===== src/rtl/order_pkg.sv =====
// Shared encodings for the order decode/operand-fetch stage: mode codes,
// well-known register indices, y2 selector codes and small decode helpers.
package order_pkg;

  localparam int ORDER_W = 32;

  typedef enum logic [4:0] {
    MODE_NOP       = 5'd0,
    MODE_ALU_FIRST = 5'd1,
    MODE_ALU_LAST  = 5'd6,
    MODE_LOAD      = 5'd7,
    MODE_STACK     = 5'd8,
    MODE_MOVE      = 5'd9,
    MODE_CJMP      = 5'd10,
    MODE_TEST      = 5'd17,
    MODE_XFER      = 5'd18
  } mode_e;

  typedef enum logic [3:0] {
    REG_NONE = 4'd0,
    REG_FLAG = 4'd9,
    REG_PC   = 4'd10,
    REG_TPC  = 4'd11,
    REG_SP   = 4'd13
  } reg_idx_e;

  typedef enum logic [1:0] {
    Y2_NONE = 2'd0,
    Y2_FLAG = 2'd1,
    Y2_SP   = 2'd2
  } y2_sel_e;

  // Modes the stage understands; anything else decodes to a NOP bundle.
  function automatic logic mode_is_legal(input logic [4:0] m);
    return ((m >= MODE_ALU_FIRST) && (m <= MODE_CJMP)) ||
           (m == MODE_TEST) || (m == MODE_XFER);
  endfunction

  // Only the low mode block carries a meaningful read/write bit.
  function automatic logic mode_has_rw(input logic [4:0] m);
    return (m >= MODE_ALU_FIRST) && (m <= MODE_CJMP);
  endfunction

  // Arithmetic-style modes that write a result register from x1ch.
  function automatic logic mode_is_alu(input logic [4:0] m);
    return (m >= MODE_ALU_FIRST) && (m <= MODE_ALU_LAST);
  endfunction

endpackage


===== src/rtl/order_operand_sel.sv =====
// One operand channel: picks the newest value for a register index from the
// forwarding ports (lowest port wins) or the register file, and flags a RAW
// hazard when the register is still pending and nothing forwards it.
module order_operand_sel
  import order_pkg::*;
#(
  parameter int DATA_W    = 32,
  parameter int REG_CNT   = 16,
  parameter int IDX_W     = $clog2(REG_CNT),
  parameter int FWD_PORTS = 2
) (
  input  logic [IDX_W-1:0]            ch_i,
  input  logic [REG_CNT*DATA_W-1:0]   rf_flat_i,
  input  logic [REG_CNT-1:0]          busy_i,
  input  logic [FWD_PORTS-1:0]        fwd_valid_i,
  input  logic [FWD_PORTS*IDX_W-1:0]  fwd_idx_i,
  input  logic [FWD_PORTS*DATA_W-1:0] fwd_data_i,
  output logic [DATA_W-1:0]           data_o,
  output logic                        hazard_o
);

  logic fwd_hit;

  // Walk ports from highest to lowest so the lowest matching port is the last write.
  always_comb begin
    data_o   = '0;
    fwd_hit  = 1'b0;
    if (ch_i != '0) begin
      data_o = rf_flat_i[int'(ch_i)*DATA_W +: DATA_W];
    end
    for (int p = FWD_PORTS - 1; p >= 0; p--) begin
      if (fwd_valid_i[p] && (ch_i != '0) && (fwd_idx_i[p*IDX_W +: IDX_W] == ch_i)) begin
        data_o  = fwd_data_i[p*DATA_W +: DATA_W];
        fwd_hit = 1'b1;
      end
    end
    hazard_o = (ch_i != '0) && busy_i[ch_i] && !fwd_hit;
  end

endmodule


===== src/rtl/order_decode_pipe.sv =====
// Decode/operand-fetch stage between order fetch and execute. Decodes the
// order, fetches x1/x2 with forwarding, stalls on pending registers tracked
// by a busy-bit scoreboard and hands a registered bundle to execute.
module order_decode_pipe
  import order_pkg::*;
#(
  parameter int DATA_W    = 32,
  parameter int REG_CNT   = 16,
  parameter int IDX_W     = $clog2(REG_CNT),
  parameter int FWD_PORTS = 2
) (
  input  logic                        clk,
  input  logic                        rst,
  input  logic                        flush,
  input  logic                        in_valid,
  output logic                        in_ready,
  input  logic [ORDER_W-1:0]          order,
  input  logic [DATA_W-1:0]           in_addr,
  input  logic                        in_irq,
  input  logic [7:0]                  in_irq_num,
  input  logic [REG_CNT*DATA_W-1:0]   rf_flat,
  input  logic [FWD_PORTS-1:0]        fwd_valid,
  input  logic [FWD_PORTS*IDX_W-1:0]  fwd_idx,
  input  logic [FWD_PORTS*DATA_W-1:0] fwd_data,
  input  logic                        wb_valid,
  input  logic [IDX_W-1:0]            wb_idx,
  output logic                        out_valid,
  input  logic                        out_ready,
  output logic [4:0]                  mode,
  output logic                        rw,
  output logic [1:0]                  sub_mode,
  output logic [DATA_W-1:0]           x1,
  output logic [DATA_W-1:0]           x2,
  output logic [IDX_W-1:0]            y1_sel,
  output logic [1:0]                  y2_sel,
  output logic [DATA_W-1:0]           out_addr,
  output logic                        out_irq,
  output logic [7:0]                  out_irq_num
);

  logic [4:0]         dec_mode;
  logic               dec_rw;
  logic [1:0]         dec_sub;
  logic [IDX_W-1:0]   dec_x1ch;
  logic [IDX_W-1:0]   dec_x2ch;
  logic [15:0]        dec_imm;
  logic [IDX_W-1:0]   dec_y1;
  logic [1:0]         dec_y2;

  logic [DATA_W-1:0]  x1_src;
  logic [DATA_W-1:0]  x2_src;
  logic               x1_haz;
  logic               x2_haz;
  logic               stall;
  logic               accept;

  logic [REG_CNT-1:0] busy_q;
  logic [REG_CNT-1:0] busy_d;

  logic               out_valid_q;
  logic [4:0]         mode_q;
  logic               rw_q;
  logic [1:0]         sub_q;
  logic [DATA_W-1:0]  x1_q;
  logic [DATA_W-1:0]  x2_q;
  logic [IDX_W-1:0]   y1_q;
  logic [1:0]         y2_q;
  logic [DATA_W-1:0]  addr_q;
  logic               irq_q;
  logic [7:0]         irq_num_q;

  // Field extraction; illegal modes collapse to an all-zero NOP so they touch no registers.
  always_comb begin
    dec_mode = '0;
    dec_rw   = 1'b0;
    dec_sub  = '0;
    dec_x1ch = '0;
    dec_x2ch = '0;
    dec_imm  = '0;
    if (mode_is_legal(order[31:27])) begin
      dec_mode = order[31:27];
      dec_rw   = mode_has_rw(order[31:27]) & order[26];
      dec_sub  = order[25:24];
      dec_x1ch = (order[31:27] == MODE_STACK) ? IDX_W'(REG_SP) : IDX_W'(order[23:20]);
      dec_x2ch = IDX_W'(order[19:16]);
      dec_imm  = order[15:0];
    end
  end

  // Destination selection: y1 names the written register, y2 the side-effect target.
  always_comb begin
    dec_y1 = '0;
    dec_y2 = Y2_NONE;
    if (mode_is_alu(dec_mode) || (dec_mode == MODE_MOVE) || (dec_mode == MODE_XFER)) begin
      dec_y1 = dec_x1ch;
    end else if (((dec_mode == MODE_LOAD) || (dec_mode == MODE_STACK)) && dec_rw) begin
      dec_y1 = dec_x2ch;
    end else if (dec_mode == MODE_CJMP) begin
      dec_y1 = IDX_W'(REG_TPC);
    end
    if (mode_is_alu(dec_mode) || (dec_mode == MODE_TEST)) begin
      dec_y2 = Y2_FLAG;
    end else if (dec_mode == MODE_STACK) begin
      dec_y2 = Y2_SP;
    end
  end

  order_operand_sel #(
    .DATA_W   (DATA_W),
    .REG_CNT  (REG_CNT),
    .IDX_W    (IDX_W),
    .FWD_PORTS(FWD_PORTS)
  ) u_x1_sel (
    .ch_i       (dec_x1ch),
    .rf_flat_i  (rf_flat),
    .busy_i     (busy_q),
    .fwd_valid_i(fwd_valid),
    .fwd_idx_i  (fwd_idx),
    .fwd_data_i (fwd_data),
    .data_o     (x1_src),
    .hazard_o   (x1_haz)
  );

  order_operand_sel #(
    .DATA_W   (DATA_W),
    .REG_CNT  (REG_CNT),
    .IDX_W    (IDX_W),
    .FWD_PORTS(FWD_PORTS)
  ) u_x2_sel (
    .ch_i       (dec_x2ch),
    .rf_flat_i  (rf_flat),
    .busy_i     (busy_q),
    .fwd_valid_i(fwd_valid),
    .fwd_idx_i  (fwd_idx),
    .fwd_data_i (fwd_data),
    .data_o     (x2_src),
    .hazard_o   (x2_haz)
  );

  assign stall    = x1_haz | x2_haz;
  assign in_ready = !rst && !flush && !stall && (!out_valid_q || out_ready);
  assign accept   = in_valid && in_ready;

  // Output bundle register: load on accept, hold under back-pressure, drop valid on drain.
  always_ff @(posedge clk) begin
    if (rst) begin
      out_valid_q <= 1'b0;
      mode_q      <= '0;
      rw_q        <= 1'b0;
      sub_q       <= '0;
      x1_q        <= '0;
      x2_q        <= '0;
      y1_q        <= '0;
      y2_q        <= '0;
      addr_q      <= '0;
      irq_q       <= 1'b0;
      irq_num_q   <= '0;
    end else if (flush) begin
      out_valid_q <= 1'b0;
    end else if (accept) begin
      out_valid_q <= 1'b1;
      mode_q      <= dec_mode;
      rw_q        <= dec_rw;
      sub_q       <= dec_sub;
      x1_q        <= x1_src;
      x2_q        <= (dec_x2ch == '0) ? DATA_W'(dec_imm) : x2_src;
      y1_q        <= dec_y1;
      y2_q        <= dec_y2;
      addr_q      <= in_addr;
      irq_q       <= in_irq;
      irq_num_q   <= in_irq_num;
    end else if (out_ready) begin
      out_valid_q <= 1'b0;
    end
  end

  // Scoreboard update: retire first, then mark the new writer so a same-index set wins.
  always_comb begin
    busy_d = busy_q;
    if (wb_valid) begin
      busy_d[wb_idx] = 1'b0;
    end
    if (accept && (dec_y1 != '0)) begin
      busy_d[dec_y1] = 1'b1;
    end
    busy_d[0] = 1'b0;
  end

  // Scoreboard register; reset and flush both forget every pending writer.
  always_ff @(posedge clk) begin
    if (rst || flush) begin
      busy_q <= '0;
    end else begin
      busy_q <= busy_d;
    end
  end

  assign out_valid   = out_valid_q;
  assign mode        = mode_q;
  assign rw          = rw_q;
  assign sub_mode    = sub_q;
  assign x1          = x1_q;
  assign x2          = x2_q;
  assign y1_sel      = y1_q;
  assign y2_sel      = y2_q;
  assign out_addr    = addr_q;
  assign out_irq     = irq_q;
  assign out_irq_num = irq_num_q;

endmodule


===== config.mk =====
export PLATFORM = ihp-sg13g2
export DESIGN_NAME = order_decode_pipe
export DESIGN_NICKNAME = d
export VERILOG_FILES = /design/src/rtl/order_pkg.sv /design/src/rtl/order_operand_sel.sv /design/src/rtl/order_decode_pipe.sv
export SDC_FILE = /design/constraint.sdc
export NUM_CORES = 1
export LEC_CHECK = 0
export BUFFER_PORTS_ARGS = -buffer_cell sg13g2_buf_2
export CAP_MARGIN = 20
export CORE_MARGIN = 20
export CORE_UTILIZATION = 48
export CTS_CLUSTER_DIAMETER = 30
export CTS_CLUSTER_SIZE = 8
export DETAILED_ROUTE_END_ITERATION = 16
export GPL_ROUTABILITY_DRIVEN = 1
export GPL_TIMING_DRIVEN = 1
export HOLD_SLACK_MARGIN = 0.06
export PLACE_DENSITY = 0.92
export SLEW_MARGIN = 40
export SYNTH_ARGS = -nofsm -noshare
export SYNTH_HDL_FRONTEND = slang
export SYNTH_SLANG_ARGS = --single-unit

===== constraint.sdc =====
create_clock -name clk -period 2.39 [get_ports clk]
set_clock_uncertainty 0.15 [all_clocks]
set_input_delay 0.478 -clock clk [delete_from_list [all_inputs] [get_ports clk]]
set_output_delay 0.478 -clock clk [all_outputs]
set_load 0.02 [all_outputs]

---- Yosys cells after proc, flatten, opt, wreduce, memory -nomap -nowiden ----
Index checks and enable logic that the tools add are counted.
storage, ports and cells
  bits of input ports ..................... 669
  register bits after elaboration ......... 136
  word-level logic and storage cells ...... 122
  output and inout port bits .............. 121
cells by class
  reductions and logical operators ........ 43
  multiplexer cells ....................... 35
  equality and inequality tests ........... 13
  order comparisons ....................... 10
  shifts and indexed selects .............. 2
  bitwise logic cells ..................... 6
operators with widths
  kind                                                                                 count
  512-bit by 10-bit indexed part select with 32-bit output                             2
  32-bit 2-to-1 mux                                                                    7
  16-bit 2-to-1 mux                                                                    3
  4-bit 2-to-1 mux                                                                     6
  1-bit logical AND                                                                    22
  5-bit by 4-bit equality test with 1-bit output, second input constant                4
  5-bit equality test, second input constant                                           4
  4-bit by 5-bit < comparator with 1-bit output, second input constant                 4
  16-bit AND                                                                           1
  4-bit equality test                                                                  4
  16-bit inverter                                                                      1
  16-bit bitwise OR                                                                    1
  4-bit nonzero test                                                                   3
  1-bit 2-to-1 mux                                                                     11
  5-bit by 1-bit greater-or-equal comparator with 1-bit output, second input constant  2
  1-bit binary-select mux with 4-bit select                                            2
  1-bit demux with 4-bit select                                                        2
  4-bit by 1-bit greater-or-equal comparator with 1-bit output, second input constant  2
  1-bit logical OR                                                                     8
  1-bit logical NOT                                                                    6
  2-bit 2-to-1 mux                                                                     3
  5-bit by 3-bit equality test with 1-bit output, second input constant                1
  5-bit by 3-bit less-or-equal comparator with 1-bit output, second input constant     1
  5-bit by 4-bit less-or-equal comparator with 1-bit output, second input constant     1
  other kinds (8)                                                                      8

---- Longest topological paths before layout ----
Gate-level depths: netlist (run 1).
  depth after elaboration ................. 19
  mapped depth ............................ 18
  mapped depth without buffers ............ 9

---- Cells and area by module ----
A second synthesis (run 1) with hierarchy kept.
second synthesis, totals
  cells, all modules ...................... 1,521
  area, all modules ....................... 28,402.1 sq um
by module, submodules not included
  module             instances  sequential area each (sq um)  cells each  area each (sq um)
  order_operand_sel  2          0.0                           413         8,348.1
  order_decode_pipe  1          6,613.5                       695         11,705.8

---- Worst setup path after synthesis (run 1) ----
Ideal clock, no wire load.
  path type ............................... input-to-output
  start point ............................. input order[30]
  end point ............................... output in_ready
  path slack .............................. -0.079 ns
  required time ........................... 1.762 ns
  data arrival time ....................... 1.841 ns
  cell stages on the path ................. 11
  path buffers ............................ 4
  cell sequence ........................... buf_8 or4_1 buf_8 and3_1 buf_2 a21oi_2 xnor2_1 or4_1 buf_4 a21o_1 a221oi_1
on the way
  word-level cells in the longest chain between the ends .. 16
  elaborated cells on any way between the ends .. 43
  those cells by class .................... order compare: 2; eq/ne: 7; mux: 11; bitwise: 1; reduce/logical: 22
RTL lines
  item                                                                                                                                       RTL line                                          RTL
  from (decl)                                                                                                                                order_decode_pipe.sv:17                           input logic [ORDER_W-1:0] order,
  5-bit by 1-bit greater-or-equal comparator with 1-bit output or 5-bit by 4-bit less-or-equal comparator with 1-bit output (tied branches)  order_pkg.sv:35                                   return ((m >= MODE_ALU_FIRST) && (m <= MODE_CJMP)) ||
  1-bit logical AND                                                                                                                          order_pkg.sv:35
  1-bit logical OR                                                                                                                           order_pkg.sv:35
  1-bit logical OR                                                                                                                           order_pkg.sv:36                                   (m == MODE_TEST) || (m == MODE_XFER);
  4-bit 2-to-1 mux                                                                                                                           order_decode_pipe.sv:80                           if (mode_is_legal(order[31:27])) begin
  4-bit nonzero test                                                                                                                         order_operand_sel.sv:32, order_operand_sel.sv:37
  1-bit logical AND (2 in a row)                                                                                                             order_operand_sel.sv:32                           if (fwd_valid_i[p] && (ch_i != '0) && (fwd_idx_i[p*IDX_W +: IDX_W] == ch_i)) begin
  1-bit 2-to-1 mux (2 in a row)                                                                                                              order_operand_sel.sv:32
  1-bit logical NOT                                                                                                                          order_operand_sel.sv:37                           hazard_o = (ch_i != '0) && busy_i[ch_i] && !fwd_hit;
  1-bit logical AND                                                                                                                          order_operand_sel.sv:37
  1-bit bitwise OR *                                                                                                                         order_decode_pipe.sv:140                          assign stall = x1_haz | x2_haz;
  1-bit logical NOT *                                                                                                                        order_decode_pipe.sv:141                          assign in_ready = !rst && !flush && !stall && (!out_valid_q || out_ready);
  1-bit logical AND * (2 in a row)                                                                                                           order_decode_pipe.sv:141
  to (decl)                                                                                                                                  order_decode_pipe.sv:16                           output logic in_ready,
Mark *: on every way between the ends. The rest lies on a longest branch, timed or not. The select of a mux whose other input is x is not followed.

---- Worst setup path after layout (run 1) ----
  start point ............................. input order[28]
  end point ............................... output in_ready
Same word-level chain as after synthesis.

==> results.md, run 1 <==
- Outcome: complete, but fails checks
- Failing checks: fanout limit, setup timing
- Yosys warns: 1
- CP startpoint kind: input pin
- Final nets: roughly 4600
- Power Internal: 6.71 mW
- Slowest Stage Delay on Critical Path: 0.22 ns
- Post-Synthesis Cells: 2530
- Tap Cells: 0
- Clock group share of total power: 0.313
- 1st-pass router iterations: 5
- Share of cells above drive strength 1: 0.325
- Fmax: 0.373 GHz
- Crit path launch: order[28]
- Core area: 64800 um2
- Clock slew at reported path FFs: 0.03 ns
- Pins Over Slew Limit: 0
- Worst-Margin Slew: 0.490 ns
- R2R Path Start: busy_q[2]$_SDFF_PP0_
- Synth area leaders: dfrbpq_1 (21%), mux2_1 (16%), a22oi_1 (6.7%)
- Die height: a little under 300 um
- Routed Antenna Nets: 0
- Data required time of the worst path: around 1.8 ns
- Critical Path AT: around 2.1 ns
- R2R Setup Slk: 0.28 ns
- Area grow syn2layout: 53.4%
- DRC violations left: 0
- Io pins: between 700 and 800
- Max-fanout violation count: 1
- Mapped Area: 31500 um2
- Netlist cell types: 36
- Global Route Usage Sum: 0.224
- CTS tree: done
- CP endpoint kind: primary output
- Mux cell area share after synthesis: 0.164
- Die Wd: 296 um
- Placer Congestion: 0.693
- Row count: 67
- Seq pwr share: 0.341
- Clock buffer depth: 3
- Final Hold Viols: 0
- Critical-path cell list: buf_16 -> buf_8 -> or3_1 -> and4_1 -> nor3_2 -> buf_1 -> xor2_1 -> nand4_1 -> a21o_1 -> buf_1 -> a221oi_1 -> buf_2
- Post-synthesis simple-gate area fraction: 0.300
- Xor/xnor share of the synthesized area: 0.00600
- Vias in the first global route: ~26000
- Endpoint, Worst Hold: out_addr[24]$_SDFFE_PP0P_
- Tmin final: 2.68 ns
- TritonCTS Buffers: 49
- Most instantiated cells after synthesis: mux2_1 (284), nor2_1 (248), a22oi_1 (195)
- Worst Reg-to-Reg Cells: 10
- Die area: 87600 um2
- Unrepaired setup endpoints after global routing: true
- Maxcap violations: 0
- CP most frequent cell: buf_1
- Final HPWL DP: 137 mm
- Vias: 27766
- Sequential-to-total area share from yosys stat: 0.210
- Minimum hold slack: 0.128 ns
- Sw frac: 0.279
- Hold path cells: 3
- Comb power frac: 0.346
- Net Sw Power: 2.60 mW
- Setup-failing EPs final: between 100 and 150
- Finished Core Util: 0.745
- First-pass GRT wire length: 215 mm
- Fill count: 2794
- Buffers added on ports: 789
- Antenna diodes: 0
- Initial antenna violation count: 0
- Top FF cell, synth: dfrbpq_1
- Number of H-tree levels: 5
- Routed length on Metal3: 74.7 mm
- Routed Metal4 length: 25.0 mm
- Hold Crit Start: in_addr[24]
- P_leak: 1500 nW
- Clock sinks: approximately 140
- Largest net degree at the start of global routing: 17
- Avg Inst Size Synth: 12.4 um2
- Initial Utilization: 0.486
- Clk Latency, worst-skew pair: approximately 0.38 ns
- CP max stage cell: a221oi_1
- Largest family of logic cells by synthesized area: simple AND/OR/NAND/NOR gates
- Most common cell in the synthesized netlist: mux2_1
- Synthesized flop and latch total: between 100 and 150
- Via density: 7.06
- Max VDD drop: 7.36 mV
- Starting DRT DRC Count: around 3500
- Total grt overflow: 0
- Metal2 wire length: 59.8 mm
- Path category of the worst min-delay check: in -> reg
- Compound-cell area share of the yosys netlist: 0.213
- Slew HR: 0.805
- Tcrit/Tclk final: 1.12
- Top cell type's share of synthesized area: 0.210
- PnR worst setup slack: -0.292 ns
- CP Class: in -> out
- Drt wl/cell: approximately 42 um
- CTS root buf: buf_8
- Final WL: 163 mm
- Reg2reg end: busy_q[5]$_SDFF_PP0_
- CP Max Fanout: 8
- Cell taking the most area after synthesis: dfrbpq_1
- Cell Pwr Density: 193 nW/um2
layer usage:
metal / global-route usage / up-vias / share of wire
Metal1: - / 11937 / -
Metal2: 0.463 / 12631 / 0.37
Metal3: 0.387 / 2894 / 0.46
Metal4: 0.0490 / 304 / 0.15
Metal5: 0.00840 / - / 0.023
how the worst max path moves through the flow:
stage / slack [ns] / end / cells past startpoint
CTS: -0.24 / in_ready / 10
detailed placement: -0.48 / y2_sel[1]$_SDFFE_PP0P_ / 15
global placement: -0.40 / y2_sel[1]$_SDFFE_PP0P_ / 15
global route: -0.36 / in_ready / 12
finish: -0.29 / in_ready / 12
floorplan: -0.08 / in_ready / 11
metrics by stage:
stage	setup slack [ns]	power (mW)	std cells	TNS, ns	area (um2)
floorplan	-0.0787	4.57	2664	-6.16	32700
global placement	-0.395	6.03	3838	-37.82	44600
detailed placement	-0.478	6.10	3841	-51.79	44600
CTS	-0.245	9.00	3916	-1.94	46700
global route	-0.359	9.53	3931	-12.05	48300
finish	-0.292	9.31	3931	-7.73	48300
placed cells by master, fill, tap and decap left out, types with 3 or more instances in the layout:
cell      instances
and3_1            4
a22oi_1         195
nand4_1          53
buf_1           364
a21oi_1         140
inv_1           141
and2_1           56
buf_8           140
nor3_2           14
or4_1            45
a21oi_2          30
dfrbpq_1        135
xnor2_1          12
nand3b_1          5
or2_1             8
a21o_1           10
nand3_1          74
buf_2           916
o21ai_1         143
nand2_1         116
nand2b_1        148
nor2b_1          29
mux2_1          284
nor4_2            9
and4_1           27
nor2_1          244
buf_4            76
nand2b_2          3
or3_1            21
buf_16           57
tiehi           135
nor3_1          126
nand2_2          24
a221oi_1        110
nor2_2            5
nor4_1           28
registers in the layout (all words and copies together) (netlist names):
signal and count:
x2 32, sub_mode 2, out_irq_num 8, y2_sel 2
mode 5, rw 1, out_valid 1, out_irq 1
x1 32, busy_q 15, out_addr 32, y1_sel 4
repair_timing:
action / 4_1_cts / 5_1_grt
hold buffers: 0 / 0
setup buffers: 19 / 24
resized for setup: 53 / 158
pin swaps: 24 / 99
setup endpoints to repair: 54 / 134
worst max-delay path: cells and delay by family:
kind,cells,cell delay (ns)
and+or+nand+nor,4,0.57
xor gates and xnor gates,1,0.12
AOI/OAI and AO/OA,2,0.38
buffers and inverters,5,0.50
layout make-up:
class	count	area, um2	area share
clock buffers	49	1500	0.0312
inverters	135	764	0.0158
multi-input cells	1966	21900	0.454
tie cells	135	980	0.0203
repair buffers	1504	16400	0.341
clock inverters	7	38.1	0.000790
flip-flops and latches	135	6610	0.137
logic make-up (layout without fill, tap and decap cells):
family / Yosys count / in the layout
AO/OA/AOI/OAI: 629 / 629
XOR/XNOR: 13 / 13
buffers and inverters: 428 / 1695
flip-flops: 135 / 135
multiplexers: 284 / 284
other: 1 / 135
AND/OR/NAND/NOR: 1040 / 1040
power groups by stage:
| stage | Combinational (mW) | Clock, mW | Sequential (mW) |
|---|---|---|---|
| 5_1_grt | 3.34 | 3.01 | 3.18 |
| 6_report | 3.22 | 2.92 | 3.17 |
| 2_1_floorplan | 1.34 | 0 | 3.23 |
| 4_1_cts | 2.95 | 2.88 | 3.17 |
| 3_3_place_gp | 2.83 | 0 | 3.19 |
| 3_5_place_dp | 2.90 | 0 | 3.20 |
Power figures use the tool's default switching activity.
==> run 2: changes to the inputs <==
--- a/config.mk
+++ b/config.mk
@@ -7,7 +7,6 @@
 export LEC_CHECK = 0
 export BUFFER_PORTS_ARGS = -buffer_cell sg13g2_buf_2
 export CAP_MARGIN = 20
-export CORE_MARGIN = 20
 export CORE_UTILIZATION = 48
 export CTS_CLUSTER_DIAMETER = 30
 export CTS_CLUSTER_SIZE = 8
==> constraint.sdc (replaced) <==
create_clock -name clk -period 2.4 [get_ports clk]
set_clock_uncertainty 0.15 [all_clocks]
set_input_delay 0.48 -clock clk [delete_from_list [all_inputs] [get_ports clk]]
set_output_delay 0.48 -clock clk [all_outputs]
set_load 0.02 [all_outputs]
==> run 2 against run 1 <==
Effect of this change:
- the run still ends with fanout limit, setup timing unresolved
- clock power about the same
- non-clock buffer count down 9
- cell count down 0.23%
- power down 0.22%
- critical path type unchanged
- critical endpoint unchanged
==> results.md, run 2 (synthesis gave the netlist of run 1 again) <==
- Tmin final: 2.66 ns
- Final nets: 4586 (was 4595)
- PnR worst setup slack: -0.264 ns (was -0.292 ns)
- Worst-Margin Slew: 0.454 ns (was 0.490 ns)
- Final Hold Viols: 0 (unchanged)
- Net Sw Power: 2.59 mW (was 2.60 mW)
- Sw frac: 0.279 (about the same)
- Row count: 67 (unchanged)
- Die height: 291 um (was 296 um)
- CP startpoint kind: input pin (unchanged)
- DRC violations left: 0 (unchanged)
- P_leak: 1480 nW (was 1500 nW)
- CP endpoint kind: primary output (unchanged)
- Share of cells above drive strength 1: 0.326 (was 0.325)
- Routed length on Metal3: 74.7 mm (unchanged)
- CTS tree: done (unchanged)
- Clock group share of total power: 0.311 (was 0.313)
- Hold Buf Count CTS: 0 (unchanged)
- Pins Over Slew Limit: 0 (unchanged)
- Most frequent cells in the layout: buf_2 (904), buf_1 (362), mux2_1 (284) (was buf_2 (916), buf_1 (364), mux2_1 (284))
- Io pins: 790 (unchanged)
- CP Max Fanout: 8 (unchanged)
- CTS root buf: buf_8 (unchanged)
- Clk Latency, worst-skew pair: 0.38 ns (about the same)
- Clock buffer depth: 3 (unchanged)
- Initial antenna violation count: 0 (unchanged)
- Placer Congestion: 0.683 (was 0.693)
- Fmax: 0.375 GHz
- Seq pwr share: 0.340 (was 0.341)
- Most common cell after layout, fill and taps aside: buf_2 (unchanged)
- Global Route Usage Sum: 0.231 (was 0.224)
- Vias in the first global route: 25566 (was 25653)
- Via density: 7.16 (was 7.06)
- Core area: 64700 um2 (was 64800 um2)
- R2R Path Start: busy_q[1]$_SDFF_PP0_ (was busy_q[2]$_SDFF_PP0_)
- Routed Antenna Nets: 0 (unchanged)
- Starting DRT DRC Count: 3544 (was 3461)
- Reg2reg end: mode[3]$_SDFFE_PP0P_ (was busy_q[5]$_SDFF_PP0_)
- Outcome: complete, but fails checks (unchanged)
- Metal2 wire length: 59.4 mm (was 59.8 mm)
- Routed Metal4 length: 24.9 mm (was 25.0 mm)
- Final HPWL DP: 135 mm (was 137 mm)
- Pre-CTS setup slack: -0.593 ns (was -0.478 ns)
- CP Class: in -> out (unchanged)
- Area grow syn2layout: 54.2% (was 53.4%)
- Maxcap violations: 0 (unchanged)
- TritonCTS Buffers: 49 (unchanged)
- Drt wl/cell: 41.4 um (was 41.5 um)
- Total grt overflow: 0 (unchanged)
- Data required time of the worst path: 1.77 ns (was 1.76 ns)
- Buffers added on ports: 789 (unchanged)
- Final WL: 162 mm (was 163 mm)
- Tap Cells: 0 (unchanged)
- Antenna diodes: 0 (unchanged)
- Power Internal: 6.70 mW (was 6.71 mW)
- Initial Utilization: 0.486 (about the same)
- Failing checks: fanout limit, setup timing (unchanged)
- Endpoint, Worst Hold: out_addr[30]$_SDFFE_PP0P_ (was out_addr[24]$_SDFFE_PP0P_)
- Number of H-tree levels: 5 (unchanged)
- First-pass GRT wire length: 213 mm (was 215 mm)
- Slew HR: 0.819 (was 0.805)
- Die Wd: 291 um (was 296 um)
- Path category of the worst min-delay check: in -> reg (unchanged)
- Worst Reg-to-Reg Cells: 13 (was 10)
- Largest net degree at the start of global routing: 17 (unchanged)
- Comb power frac: 0.348 (was 0.346)
- Setup-failing EPs final: 126 (unchanged)
- Fill count: 2785 (was 2794)
- Max VDD drop: 3.89 mV (was 7.36 mV)
- Max-fanout violation count: 1 (unchanged)
- Critical Path AT: 2.03 ns (was 2.05 ns)
- Die area: 84700 um2 (was 87600 um2)
- R2R Setup Slk: 0.32 ns (was 0.28 ns)
- Unrepaired setup endpoints after global routing: true (unchanged)
- Tcrit/Tclk final: 1.11
- Clock slew at reported path FFs: 0.02 ns (was 0.03 ns)
- Finished Core Util: 0.750 (was 0.745)
- Vias: 28066 (was 27766)
- Hold path cells: 3 (unchanged)
- 1st-pass router iterations: 7 (was 5)
- Cell Pwr Density: 192 nW/um2 (was 193 nW/um2)
- Clock sinks: 135 (unchanged)
- Hold Crit Start: in_addr[30] (was in_addr[24])
==> run 2: layout make-up <==
type                    count  area [um2]  share of cell area
inverters                 135         764              0.0157
flip-flops and latches    135        6610               0.136
clock inverters             7        38.1            0.000786
clock buffers              49        1500              0.0310
tie cells                 135         980              0.0202
repair buffers           1495       16600               0.343
multi-input cells        1966       22000               0.453
==> run 2: per-stage QoR <==
stage	instances	hold WS (ns)	power, mW	instance area (um2)	TNS [ns]
2_1_floorplan	2664	0.125	4.55	32700	-5.49
3_3_place_gp	3811	0.139	5.99	44400	-41.17
3_5_place_dp	3814	0.145	6.06	44400	-55.52
4_1_cts	3892	0.0807	8.95	46500	-0.182
5_1_grt	3922	0.0720	9.52	48500	-12.16
6_report	3922	0.126	9.29	48500	-10.68
==> run 2: metal layers <==
layer / up-vias / track usage / share of wire
Metal5: - / 0.00869 / 0.020
Metal3: 3029 / 0.397 / 0.46
Metal1: 11910 / - / -
Metal4: 274 / 0.0554 / 0.15
Metal2: 12853 / 0.471 / 0.37
==> run 2: how the worst max path moves through the flow <==
stage                   start                      to  slack [ns]  cells past startpoint
finish              order[30]                in_ready       -0.26                     13
floorplan           order[30]                in_ready       -0.07                     11
global route        order[30]                in_ready       -0.28                     13
detailed placement  order[30]  y2_sel[1]$_SDFFE_PP0P_       -0.59                     16
global placement    order[28]     x1[10]$_SDFFE_PP0P_       -0.45                     14
CTS                 order[27]                in_ready       -0.18                     11
==> run 2: timing repair <==
| action | CTS | global route |
|---|---|---|
| setup buffers | 25 | 39 |
| resized for setup | 52 | 185 |
| pin swaps | 35 | 91 |
| endpoints found under the setup margin | 96 | 135 |
==> run 2: power groups by stage <==
stage | logic, mW | registers (mW) | clock network [mW]
final | 3.24 | 3.16 | 2.89
after global routing | 3.35 | 3.17 | 3.00
after CTS | 2.92 | 3.16 | 2.87
after detailed placement | 2.87 | 3.18 | 0
after global placement | 2.81 | 3.18 | 0
after floorplan | 1.34 | 3.21 | 0
==> run 2: worst max-delay path, stage by stage <==
cell      delay, ns
buf_16         0.06
or4_1          0.29
buf_2          0.13
and3_2         0.12
a21oi_2        0.12
buf_1          0.12
nand2_2        0.09
nor3_2         0.13
buf_1          0.11
a21o_1         0.09
buf_1          0.07
a221oi_1       0.08
buf_2          0.13
